**config.mk**
```make
export PLATFORM = asap7
export DESIGN_NAME = prg_bus_bridge
export DESIGN_NICKNAME = d
export VERILOG_FILES = /design/src/rtl/prg_bus_bridge.sv
export SDC_FILE = /design/constraint.sdc
export NUM_CORES = 1
export LEC_CHECK = 0
export ABC_AREA = 1
export ABC_CLOCK_PERIOD_IN_PS = 900
export BUFFER_PORTS_ARGS = -buffer_cell BUFx2_ASAP7_75t_R
export CORE_MARGIN = 2.5
export CORE_UTILIZATION = 45
export CORNER = WC
export DETAILED_ROUTE_END_ITERATION = 6
export PLACE_DENSITY = 0.71
export SYNTH_ARGS = -nofsm -noshare
export SYNTH_HDL_FRONTEND = slang
export SYNTH_SLANG_ARGS = --single-unit
```
**constraint.sdc**
```tcl
# times in ps, capacitances in fF
create_clock -name clk -period 900 [get_ports clk]
set_input_delay 45 -clock clk [delete_from_list [all_inputs] [get_ports clk]]
set_output_delay 45 -clock clk [all_outputs]
set_load 2 [all_outputs]
```
**src/rtl/prg_bus_bridge.sv**
```systemverilog
// NES cart PRG bus to SDRAM channel-1 bridge: synchronizes the asynchronous CPU
// bus, decodes PRG-ROM/PRG-RAM cycles and issues one word request per cycle.
module prg_bus_bridge #(
  parameter int          ADDR_BITS = 22,
  parameter int unsigned PRG_BASE  = 0,
  parameter int unsigned RAM_BASE  = 'h100000,
  parameter int          SETTLE    = 2
) (
  input  logic                 clk,
  input  logic                 reset,
  input  logic                 m2,
  input  logic                 romsel,
  input  logic                 cpu_rw,
  input  logic [14:0]          cpu_addr,
  input  logic [7:0]           cpu_data_in,
  output logic [7:0]           cpu_data_out,
  output logic                 cpu_data_oe,
  output logic                 mem_req,
  output logic                 mem_we,
  output logic [ADDR_BITS-1:0] mem_addr,
  output logic [15:0]          mem_wdata,
  output logic [1:0]           mem_wmask,
  input  logic                 mem_ack,
  input  logic [15:0]          mem_rdata
);

  localparam int CW = (SETTLE > 0) ? $clog2(SETTLE + 1) : 1;

  typedef enum logic [2:0] {
    IDLE, SETTLE_W, RD_REQ, RD_DRIVE, WR_WAIT, WR_REQ, DRAIN
  } state_t;

  state_t state_q, state_d;

  logic        m2_q1, m2_s, m2_d;
  logic        romsel_q1, romsel_s, romsel_d;
  logic        rw_q1, rw_s;
  logic [14:0] addr_q1, addr_s;
  logic [7:0]  data_q1, data_s;

  always_ff @(posedge clk) begin
    if (reset) begin
      m2_q1     <= 1'b0;
      m2_s      <= 1'b0;
      m2_d      <= 1'b0;
      romsel_q1 <= 1'b0;
      romsel_s  <= 1'b0;
      romsel_d  <= 1'b0;
      rw_q1     <= 1'b0;
      rw_s      <= 1'b0;
      addr_q1   <= '0;
      addr_s    <= '0;
      data_q1   <= '0;
      data_s    <= '0;
    end else begin
      m2_q1     <= m2;
      m2_s      <= m2_q1;
      m2_d      <= m2_s;
      romsel_q1 <= romsel;
      romsel_s  <= romsel_q1;
      romsel_d  <= romsel_s;
      rw_q1     <= cpu_rw;
      rw_s      <= rw_q1;
      addr_q1   <= cpu_addr;
      addr_s    <= addr_q1;
      data_q1   <= cpu_data_in;
      data_s    <= data_q1;
    end
  end

  logic m2_rise, m2_fall, romsel_rise;
  assign m2_rise     = m2_s & ~m2_d;
  assign m2_fall     = ~m2_s & m2_d;
  assign romsel_rise = romsel_s & ~romsel_d;

  logic                 dec_rom, dec_ram;
  logic [ADDR_BITS-1:0] rom_addr, ram_addr, dec_addr;
  assign dec_rom  = ~romsel_s & rw_s;
  assign dec_ram  = romsel_s & (addr_s[14:13] == 2'b11);
  assign rom_addr = ADDR_BITS'(PRG_BASE) + ADDR_BITS'(addr_s[14:1]);
  assign ram_addr = ADDR_BITS'(RAM_BASE) + ADDR_BITS'(addr_s[12:1]);
  assign dec_addr = dec_rom ? rom_addr : ram_addr;

  logic [CW-1:0] cnt_q;
  logic          is_rom_q, pending_q, pending_d;
  logic          cnt_load, load_dec, load_wdata, load_rdata;

  always_ff @(posedge clk) begin
    if (reset) state_q <= IDLE;
    else       state_q <= state_d;
  end

  always_comb begin
    state_d    = state_q;
    pending_d  = pending_q;
    cnt_load   = 1'b0;
    load_dec   = 1'b0;
    load_wdata = 1'b0;
    load_rdata = 1'b0;
    case (state_q)
      IDLE: begin
        if (m2_rise) begin
          state_d  = SETTLE_W;
          cnt_load = 1'b1;
        end
      end
      SETTLE_W: begin
        if (cnt_q != '0) begin
          if (m2_fall) state_d = IDLE;
        end else if (dec_rom || (dec_ram && rw_s)) begin
          load_dec = 1'b1;
          state_d  = m2_fall ? IDLE : RD_REQ;
        end else if (dec_ram) begin
          // A write whose M2 already fell still carries valid data this cycle.
          load_dec = 1'b1;
          if (m2_fall) begin
            load_wdata = 1'b1;
            state_d    = WR_REQ;
          end else begin
            state_d = WR_WAIT;
          end
        end else begin
          state_d = IDLE;
        end
      end
      RD_REQ: begin
        if (mem_ack) begin
          load_rdata = 1'b1;
          state_d    = m2_fall ? IDLE : RD_DRIVE;
        end else if (m2_fall) begin
          state_d = DRAIN;
        end
      end
      RD_DRIVE: begin
        if (m2_fall || (is_rom_q && romsel_rise)) state_d = IDLE;
      end
      WR_WAIT: begin
        if (m2_fall) begin
          load_wdata = 1'b1;
          state_d    = WR_REQ;
        end
      end
      WR_REQ: begin
        if (mem_ack) state_d = IDLE;
      end
      DRAIN: begin
        // The CPU cycle is gone; finish the request and drop its data.
        if (m2_rise) pending_d = 1'b1;
        if (mem_ack) begin
          pending_d = 1'b0;
          if (pending_q || m2_rise) begin
            state_d  = SETTLE_W;
            cnt_load = 1'b1;
          end else begin
            state_d = IDLE;
          end
        end
      end
      default: state_d = IDLE;
    endcase
  end

  always_ff @(posedge clk) begin
    if (reset) begin
      cnt_q        <= '0;
      is_rom_q     <= 1'b0;
      pending_q    <= 1'b0;
      mem_addr     <= '0;
      mem_wdata    <= '0;
      mem_wmask    <= '0;
      cpu_data_out <= '0;
    end else begin
      pending_q <= pending_d;
      if (cnt_load)                                cnt_q <= CW'(SETTLE);
      else if (state_q == SETTLE_W && cnt_q != '0) cnt_q <= cnt_q - CW'(1);
      if (load_dec) begin
        is_rom_q  <= dec_rom;
        mem_addr  <= dec_addr;
        mem_wmask <= addr_s[0] ? 2'b10 : 2'b01;
      end
      if (load_wdata) mem_wdata <= {data_s, data_s};
      if (load_rdata) cpu_data_out <= mem_wmask[1] ? mem_rdata[15:8] : mem_rdata[7:0];
    end
  end

  // Request handshake: mem_req rises with every request field already valid,
  // fields hold while mem_req=1, and mem_req falls the cycle after the mem_ack pulse.
  assign mem_req     = (state_q == RD_REQ) || (state_q == WR_REQ) || (state_q == DRAIN);
  assign mem_we      = (state_q == WR_REQ);
  assign cpu_data_oe = (state_q == RD_DRIVE);

endmodule

```
==> results.toml, run 1 <==
[logic_synthesis]
synth_seq_area_share_pct = 48.93
async_flop_share_pct = 0
synth_cell_types = 29
synth_seq_cells = 94
yosysWarnings = 1
synth_area_um2 = 56.02
avgSynthCellArea_um2 = 0.1376
ys.flop_type = "DFFHQNx1"
postSynthCellCount = 407

[place]
numPortBuffers = 88
dp.cells = 538
placed_cell_area_um2 = 61.22
hpwl_um = 763.6
gp_congestion = 0.5128

[clocking]
cts_tree = "built"
ctsHoldBuffers = 27
ctsResizeCount = 0
clockBufferDepth = 2
clk_pin_slew_ps = 42
cts_made_buffers = 9
insertion_delay_ps = 93
htreeDepth = 3
clockRootBuffer = "BUFx4"
post-cts-setup-buffers = 0
cts.sinks = 94

[floorplan]
ios = 96
fp-row-count = 40
dieArea_um2 = 261.0
die_w_um = 16.16
die_h_um = 16.16
coreArea_um2 = 119.6
start_util_pct = 46.85

[routing]
ant_nets = 0
drtIter0Drc = 74
drt-total-wl_um = 982
wl_per_cell_um = 1.645
vias = 3412
dr.pass1.iters = 4
viasPerCell = 5.715
drc = 0

[timing]
worst_pin_slew_ps = 224.9
slew_headroom_pct = 29.73
fmax_mhz = 2054
drv_slew = 0
fin_crit_sh_pct = 54.08
rsz0062_at_grt = "false"
setup_tns_ps = 0
fin_crit_ps = 486.7
skew_ps = 6.547
finalSetupViolations = 0
hold_viol = 0

[finish]
final_cell_mix = "BUFx2, DFFHQNx1, NOR2x1"
drive_gt1_share_pct = 42.36
syn_to_final_growth_pct = 19.05
fin_area_um2 = 66.69
antennaDiodeCount = 0
nFillCells = 613
nets = 558
layout_commonest_cell = "BUFx2"
instances_no_fill = 597

[critical_path]
cp_common_cell = "NAND2x2"
crit_chain = "NAND2x2 -> NOR3x2 -> NAND2x2 -> INVx2 -> NOR2x1 -> OA21x2"
setup.worst_path.end_class = "flip-flop"
cp_slowest_cell = "DFFHQNx1"
required_ps = 971
cp-start-kind = "flip-flop"
cp_max_fo = 18
critPathArrivalTime_ps = 558
path_delay_family = "simple AND/OR/NAND/NOR gates"
path_buf_inv = 1
max_stage_delay_ps = 144
crit_type = "reg -> reg"

[power]
leakagePower_nw = 836.9
cellPowerDensity_nw_per_um2 = 2792
ir_drop_v = 0.001388

[global_routing]
grt_max_degree = 41
overflow = 0
grt_pass1_vias = 3229
grt_pass1_wl_mm = 1.519
track_usage_pct = 4.451

[run_status]
status = "complete, no violations"

[run]
drv_cap = 0

[hold_path]
hold_class = "in -> reg"
through the flow:
| stage | total power [mW] | utilization, % | setup WS [ps] | hold slack [ps] |
|---|---|---|---|---|
| 2_1_floorplan | 0.1218 | - | 542.9 | 55.94 |
| 3_3_place_gp | 0.1242 | 51.21 | 427.3 | 70.50 |
| 3_5_place_dp | 0.1244 | 51.21 | 422.0 | 70.66 |
| 6_report | 0.1862 | 55.78 | 413.3 | 4.512 |
| 4_1_cts | 0.1866 | 54.74 | 415.7 | 0.1686 |
| 5_1_grt | 0.1913 | 55.78 | 393.0 | 0.04277 |
registers in the layout, indices dropped and copies added (netlist names), 2 cells and up:
register      flops
addr_q1          15
addr_s           15
mem_addr         15
cpu_data_out      8
data_q1           8
data_s            8
mem_wdata         8
state_q           3
cnt_q             2
mem_wmask         2
where the power goes:
part | internal (mW) | total (mW) | switching [mW]
combinational | 0.00959 | 0.0202 | 0.0101
sequential | 0.0999 | 0.103 | 0.00241
clock | 0.0322 | 0.0634 | 0.0311
tightest hold or removal path, stage by stage:
cell	delay (ps)
BUFx2	23
BUFx2	26
AND2x2	28
worst paths after layout:
kind / startpoint / endpoint / slack [ps] / cells after the start
hold / removal: cpu_addr[5] / addr_q1[5] / 5 / 3
setup / recovery: state_q[2] / is_rom_q / 413 / 6
setup reg to reg: state_q[2] / is_rom_q / 413 / 6
hold reg to reg: addr_s[9] / mem_addr[8] / 66 / 1
layer usage:
metal | routed length (um) | share of wire [%] | vias to the layer above | track usage, %
M2 | 344 | 35 | 1740 | 8.451
M1 | - | - | 1445 | -
M4 | 112 | 11 | 68 | 2.700
M5 | 94 | 9.6 | 0 | 2.912
M3 | 432 | 44 | 159 | 7.995
M7 | 0 | 0 | - | 0
M6 | 0 | 0 | 0 | 0
kinds of logic after synthesis:
group                     after synthesis  share of synthesized area (%)
AOI/OAI and AO/OA                      81                          16.19
xor gates and xnor gates                1                         0.2863
other                                   1                        0.07808
and+or+nand+nor                       135                          23.32
DFF                                    94                          48.93
buffers and inverters                  95                          11.19
cell usage after synthesis, types with 5 or more instances:
cell type	instances	area (um2)
NAND2x1	21	1.837
AOI21x1	34	3.966
DFFHQNx1	94	27.41
OR3x1	9	0.7873
INVx1	45	1.968
NOR2x1	45	3.937
AND3x1	5	0.4374
AND2x2	40	3.499
AO21x1	15	1.312
BUFx2	36	2.624
OA211x2	8	0.9331
OA21x2	6	0.6124
OAI21x1	15	1.750
layout make-up:
| class | instances | area [um2] | share of cell area, % |
|---|---|---|---|
| clock buffer | 13 | 1.837 | 2.755 |
| clock inverter | 2 | 0.4228 | 0.6340 |
| inverter | 51 | 2.377 | 3.564 |
| multi-input combinational | 217 | 22.29 | 33.43 |
| sequential | 94 | 27.41 | 41.10 |
| tap | 80 | 2.333 | 3.498 |
| tie | 7 | 0.3062 | 0.4591 |
| timing repair buffer | 133 | 9.710 | 14.56 |
(Power assumes the default switching activity.)
==> inputs of run 2 (changes only) <==
ABC_AREA = 0   (was 1)
ABC_CLOCK_PERIOD_IN_PS = 500   (was 900)
clock period = 500 ps   (was 900 ps; I/O delays follow)
==> run 2 against run 1 <==
Clock power increased by 110%. Non-clock buffer count increased by 24. Global-route usage increased by 0.42 points. Sequential share of layout area increased by 0.34 points. Critical path depth unchanged. Synthesized area decreased by 3.3%. Register-to-register slack got worse by 360 ps. Clock skew about the same. Synthesized cell count increased by 0.25%. Via count increased by 1.8%. Wire length increased by 5.8%. Maximum frequency increased by 8.6%.
==> results.toml, run 2 <==
[run_status]
status = "complete, no violations"

[timing]
setup_tns_ps = 0
finalSetupViolations = 0
rsz0062_at_grt = "false"
worst_pin_slew_ps = 237.1
fmax_mhz = 2230
drv_slew = 0
skew_ps = 6.587
fin_crit_ps = 448.4
hold_viol = 0
fin_crit_sh_pct = 89.67
slew_headroom_pct = 25.91

[logic_synthesis]
avgSynthCellArea_um2 = 0.1328
yosysMostFrequentCell = "DFFHQNx1"
yosys-top-cells-area = "DFFHQNx1, BUFx2, OA211x2, AND2x2, NOR2x1"
yosysWarnings = 1
synth_area_leader_cell = "DFFHQNx1"
synth_area_um2 = 54.17
ys.flop_type = "DFFHQNx1"
async_flop_share_pct = 0
postSynthCellCount = 408
yosys-top-cells-count = "DFFHQNx1, BUFx2, INVx1, AND2x2, NOR2x1"
synth_seq_cells = 94
synth_top_area_share_pct = 50.61
synth_cell_types = 27
synth_seq_area_share_pct = 50.61

[clocking]
cts_tree = "built"
ctsHoldBuffers = 54
ctsResizeCount = 0
clk_pin_slew_ps = 43
clockRootBuffer = "BUFx4"
insertion_delay_ps = 95
clockBufferDepth = 2
htreeDepth = 3
cts.sinks = 94
post-cts-setup-buffers = 0
cts_made_buffers = 9

[power]
cellPowerDensity_nw_per_um2 = 5536
leakagePower_nw = 858.5
ir_drop_v = 0.002072

[critical_path]
crit_type = "reg -> reg"
cp_slowest_cell = "DFFHQNx1"
setup.worst_path.end_class = "flip-flop"
critPathArrivalTime_ps = 538
cp-start-kind = "flip-flop"
required_ps = 590
crit_chain = "INVx4 -> OR4x1 -> AOI21x1 -> BUFx5 -> NAND2x1 -> OA211x2"
max_stage_delay_ps = 135
cp_max_fo = 24

[floorplan]
ios = 96
die_h_um = 15.97
dieArea_um2 = 255.1
start_util_pct = 47.16
coreArea_um2 = 114.9
die_w_um = 15.97
fp-row-count = 39

[place]
hpwl_um = 774.3
numPortBuffers = 88
placed_cell_area_um2 = 58.79
gp_congestion = 0.4976

[routing]
viasPerCell = 5.761
drt-total-wl_mm = 1.039
drtIter0Drc = 70
ant_nets = 0
wl_per_cell_um = 1.723
vias = 3474
drc = 0
dr.pass1.iters = 3

[finish]
drive_gt1_share_pct = 51.24
antennaDiodeCount = 0
nFillCells = 554
layout_commonest_cell = "BUFx2"
final_cell_mix = "BUFx2, DFFHQNx1, INVx1"
fin_area_um2 = 66.15
nets = 565
reg_top3 = "addr_q1 x15, addr_s x15, mem_addr x15"
syn_to_final_growth_pct = 22.13

[global_routing]
overflow = 0
grt_pass1_wl_mm = 1.631
grt_max_degree = 53
track_usage_pct = 4.875
grt_pass1_vias = 3317

[hold_path]
hold_class = "in -> reg"

[run]
drv_cap = 0
-- run 2: path summary, 6_finish.rpt --
path                from           to  slack [ps]  depth (start not counted)
max           state_q[1]  mem_addr[0]          52                          6
min                reset    pending_q           5                          4
max reg2reg   state_q[1]  mem_addr[0]          52                          6
min reg2reg  addr_q1[11]   addr_s[11]          66                          1
-- run 2: kinds of logic after synthesis --
kind of cell / after synthesis / synth area share, %
AOI/OAI and AO/OA: 73 / 15.42
xor gates and xnor gates: 1 / 0.2961
buffers and inverters: 115 / 13.16
DFF: 94 / 50.61
other: 1 / 0.08075
and+or+nand+nor: 124 / 20.43
-- run 2: final cells by class --
cell class              count  area, um2  share of cell area, %
flip-flops and latches     94      27.41                  41.44
tie cells                   7     0.3062                 0.4629
multi-input cells         198      19.58                  29.60
clock inverters             3     0.4957                 0.7494
well taps                  78      2.274                  3.438
inverters                  53      2.377                  3.593
clock buffers              13      2.202                  3.328
repair buffers            157      11.50                  17.39
-- run 2: power by group --
part	switching, mW	internal, mW	total (mW)
sequential	0.00359	0.182	0.185
combinational	0.0228	0.0249	0.0482
clock	0.0597	0.0728	0.133
total	0.0861	0.279	0.366
-- run 2: worst max-delay path, delay by kind of cell (launching register included) --
family | cells | cell delay [ps]
buf+inv | 2 | 103
flops | 1 | 135
compound gates | 2 | 102
simple gates | 2 | 100
-- run 2: routing by layer --
metal	GRT usage, %	wire length [um]	vias up	part of all wire (%)
M3	8.953	458	180	44
M4	2.912	123	50	12
M2	9.711	393	1768	38
M6	0	0	0	0
M7	0	0	-	0
M1	-	-	1476	-
M5	2.443	64	0	6.2
-- run 2: per-stage QoR --
step                setup slack, ps  util [%]  cells  power [mW]  hold slack [ps]
floorplan                     72.09         -    414      0.2275            34.63
detailed placement            59.72     51.18    523      0.2343            60.47
CTS                           50.87     56.96    593      0.3662           0.8948
global placement              67.45     51.18    523      0.2339            60.28
finish                        51.64     57.59    603      0.3662            4.863
global route                  35.51     57.59    603      0.3756           0.3169
==> inputs of run 3 (changes only) <==
ABC_AREA = 1   (was 0)
ABC_CLOCK_PERIOD_IN_PS = default   (was 500)
==> run 3 against run 2 <==
Sequential cell count stayed put. Clock skew shrank 0.15 ps. Combinational power down 22%. Non-clock buffer count fell by 10. Maximum frequency shrank 0.20%. Worst setup slack worse by 0.89 ps. Clock-buffer cell count grew 1. Design area rose by 1.6%. Core utilization fell by 1.4 points. Via count fell by 2.2%. Wire length fell by 4.7%. Largest cell class unchanged.
==> results.toml, run 3 (synthesis results as in run 1) <==
[run_status]
status = "complete, no violations"

[clocking]
insertion_delay_ps = 92
cts.sinks = 94
post-cts-setup-buffers = 0
clockBufferDepth = 2
htreeDepth = 3
cts_made_buffers = 9
cts_tree = "built"
clockRootBuffer = "BUFx4"
clk_pin_slew_ps = 40
ctsResizeCount = 0

[timing]
setup_tns_ps = 0
fin_crit_sh_pct = 89.85
rsz0062_at_grt = "false"
fin_crit_ps = 449.2
fmax_mhz = 2226
drv_slew = 0
timing.hold.ws_ps = 5.939
slew_headroom_pct = 36.56
worst_pin_slew_ps = 203.0
hold_viol = 0
finalSetupViolations = 0
skew_ps = 6.435

[critical_path]
setup.worst_path.end_class = "flip-flop"
required_ps = 571
cp-start-kind = "flip-flop"
crit_type = "reg -> reg"
cp_max_fo = 18
critPathArrivalTime_ps = 520

[power]
power_switching_uw = 76.66
p_clk_share_pct = 31.2
power_frac_seq_pct = 57.0
pwr-share-comb_pct = 11.7
p_int_uw = 245.1
ir_drop_v = 0.002745
netSwitchingFraction_pct = 23.77
leakagePower_nw = 844.9
cellPowerDensity_nw_per_um2 = 4800

[routing]
drt-total-wl_um = 990
dr.pass1.iters = 2
vias = 3396
wl_per_cell_um = 1.620
ant_nets = 0
drc = 0
drtIter0Drc = 89
m4WireLength_um = 107
viasPerCell = 5.558
m3_length_um = 445
drt-m2-wl_um = 349

[floorplan]
start_util_pct = 46.85
die_h_um = 16.16
die_w_um = 16.16
fp-row-count = 40
dieArea_um2 = 261.0
ios = 96
coreArea_um2 = 119.6

[finish]
antennaDiodeCount = 0
nFillCells = 612
syn_to_final_growth_pct = 19.96
reg_top3 = "addr_q1 x15, addr_s x15, mem_addr x15"
nets = 572
multi_input_area_um2 = 22.29
drive_gt1_share_pct = 43.88
final-seq-area_um2 = 27.41
final_cell_mix = "BUFx2, DFFHQNx1, NOR2x1"
layout_commonest_cell = "BUFx2"

[global_routing]
overflow = 0
grt_pass1_vias = 3384
grt_max_degree = 41
grt_pass1_wl_mm = 1.598
track_usage_pct = 4.672

[place]
gp_congestion = 0.5156
numPortBuffers = 88
hpwl_um = 771

[run]
drv_cap = 0

[hold_path]
hold_class = "in -> reg"
run 3: layout make-up:
| type | instances | area share [%] |
|---|---|---|
| clock inverter | 1 | 0.1736 |
| multi-input combinational | 217 | 33.17 |
| tie | 7 | 0.4556 |
| timing repair buffer | 147 | 15.97 |
| inverter | 51 | 3.537 |
| clock buffer | 14 | 2.430 |
| tap | 80 | 3.471 |
| sequential | 94 | 40.79 |
run 3: final timing paths:
kind,startpoint,to,slack (ps),depth (start not counted)
min,reset,addr_s[1],6,2
max reg2reg,state_q[1],is_rom_q,51,6
min reg2reg,addr_s[5],mem_addr[4],65,1
max,state_q[1],is_rom_q,51,6
run 3: stage by stage:
step                      util, %  std cells  instance area [um2]  power [mW]  worst slack (ps)
final                       56.21        611                67.20      0.3226             50.76
after global routing        56.21        611                67.20      0.3318             33.22
after CTS                   56.21        611                67.20      0.3246             54.68
after detailed placement    51.51        543                61.59      0.2236             57.62
after global placement      51.51        543                61.59      0.2232             66.34
after floorplan                 -        413                56.28      0.2186             142.9
run 3: power groups by stage:
| stage | clock [mW] | combinational [mW] | sequential [mW] |
|---|---|---|---|
| after floorplan | 0 | 0.0285 | 0.190 |
| after global placement | 0 | 0.0322 | 0.191 |
| after detailed placement | 0 | 0.0325 | 0.191 |
| after CTS | 0.103 | 0.0380 | 0.184 |
| after global routing | 0.108 | 0.0401 | 0.184 |
| final | 0.101 | 0.0378 | 0.184 |
run 3: worst max-delay path: stages, from the launching register on:
cell      delay (ps)
DFFHQNx1         127
NAND2x2           46
NOR3x2            42
NAND2x2           72
INVx2             74
NOR2x1            24
OA21x2            36
run 3: timing repair:
action,CTS,global route
hold buffers,53,0
setup endpoints to repair,0,0
endpoints found under the hold margin,29,0
run 3: layer usage:
metal	GRT usage (%)	share of wire [%]	up-vias
M1	-	-	1472
M2	8.949	35	1712
M3	8.491	45	149
M4	3.041	11	63
M5	2.626	8.8	0
M6	0	0	0
M7	0	0	-
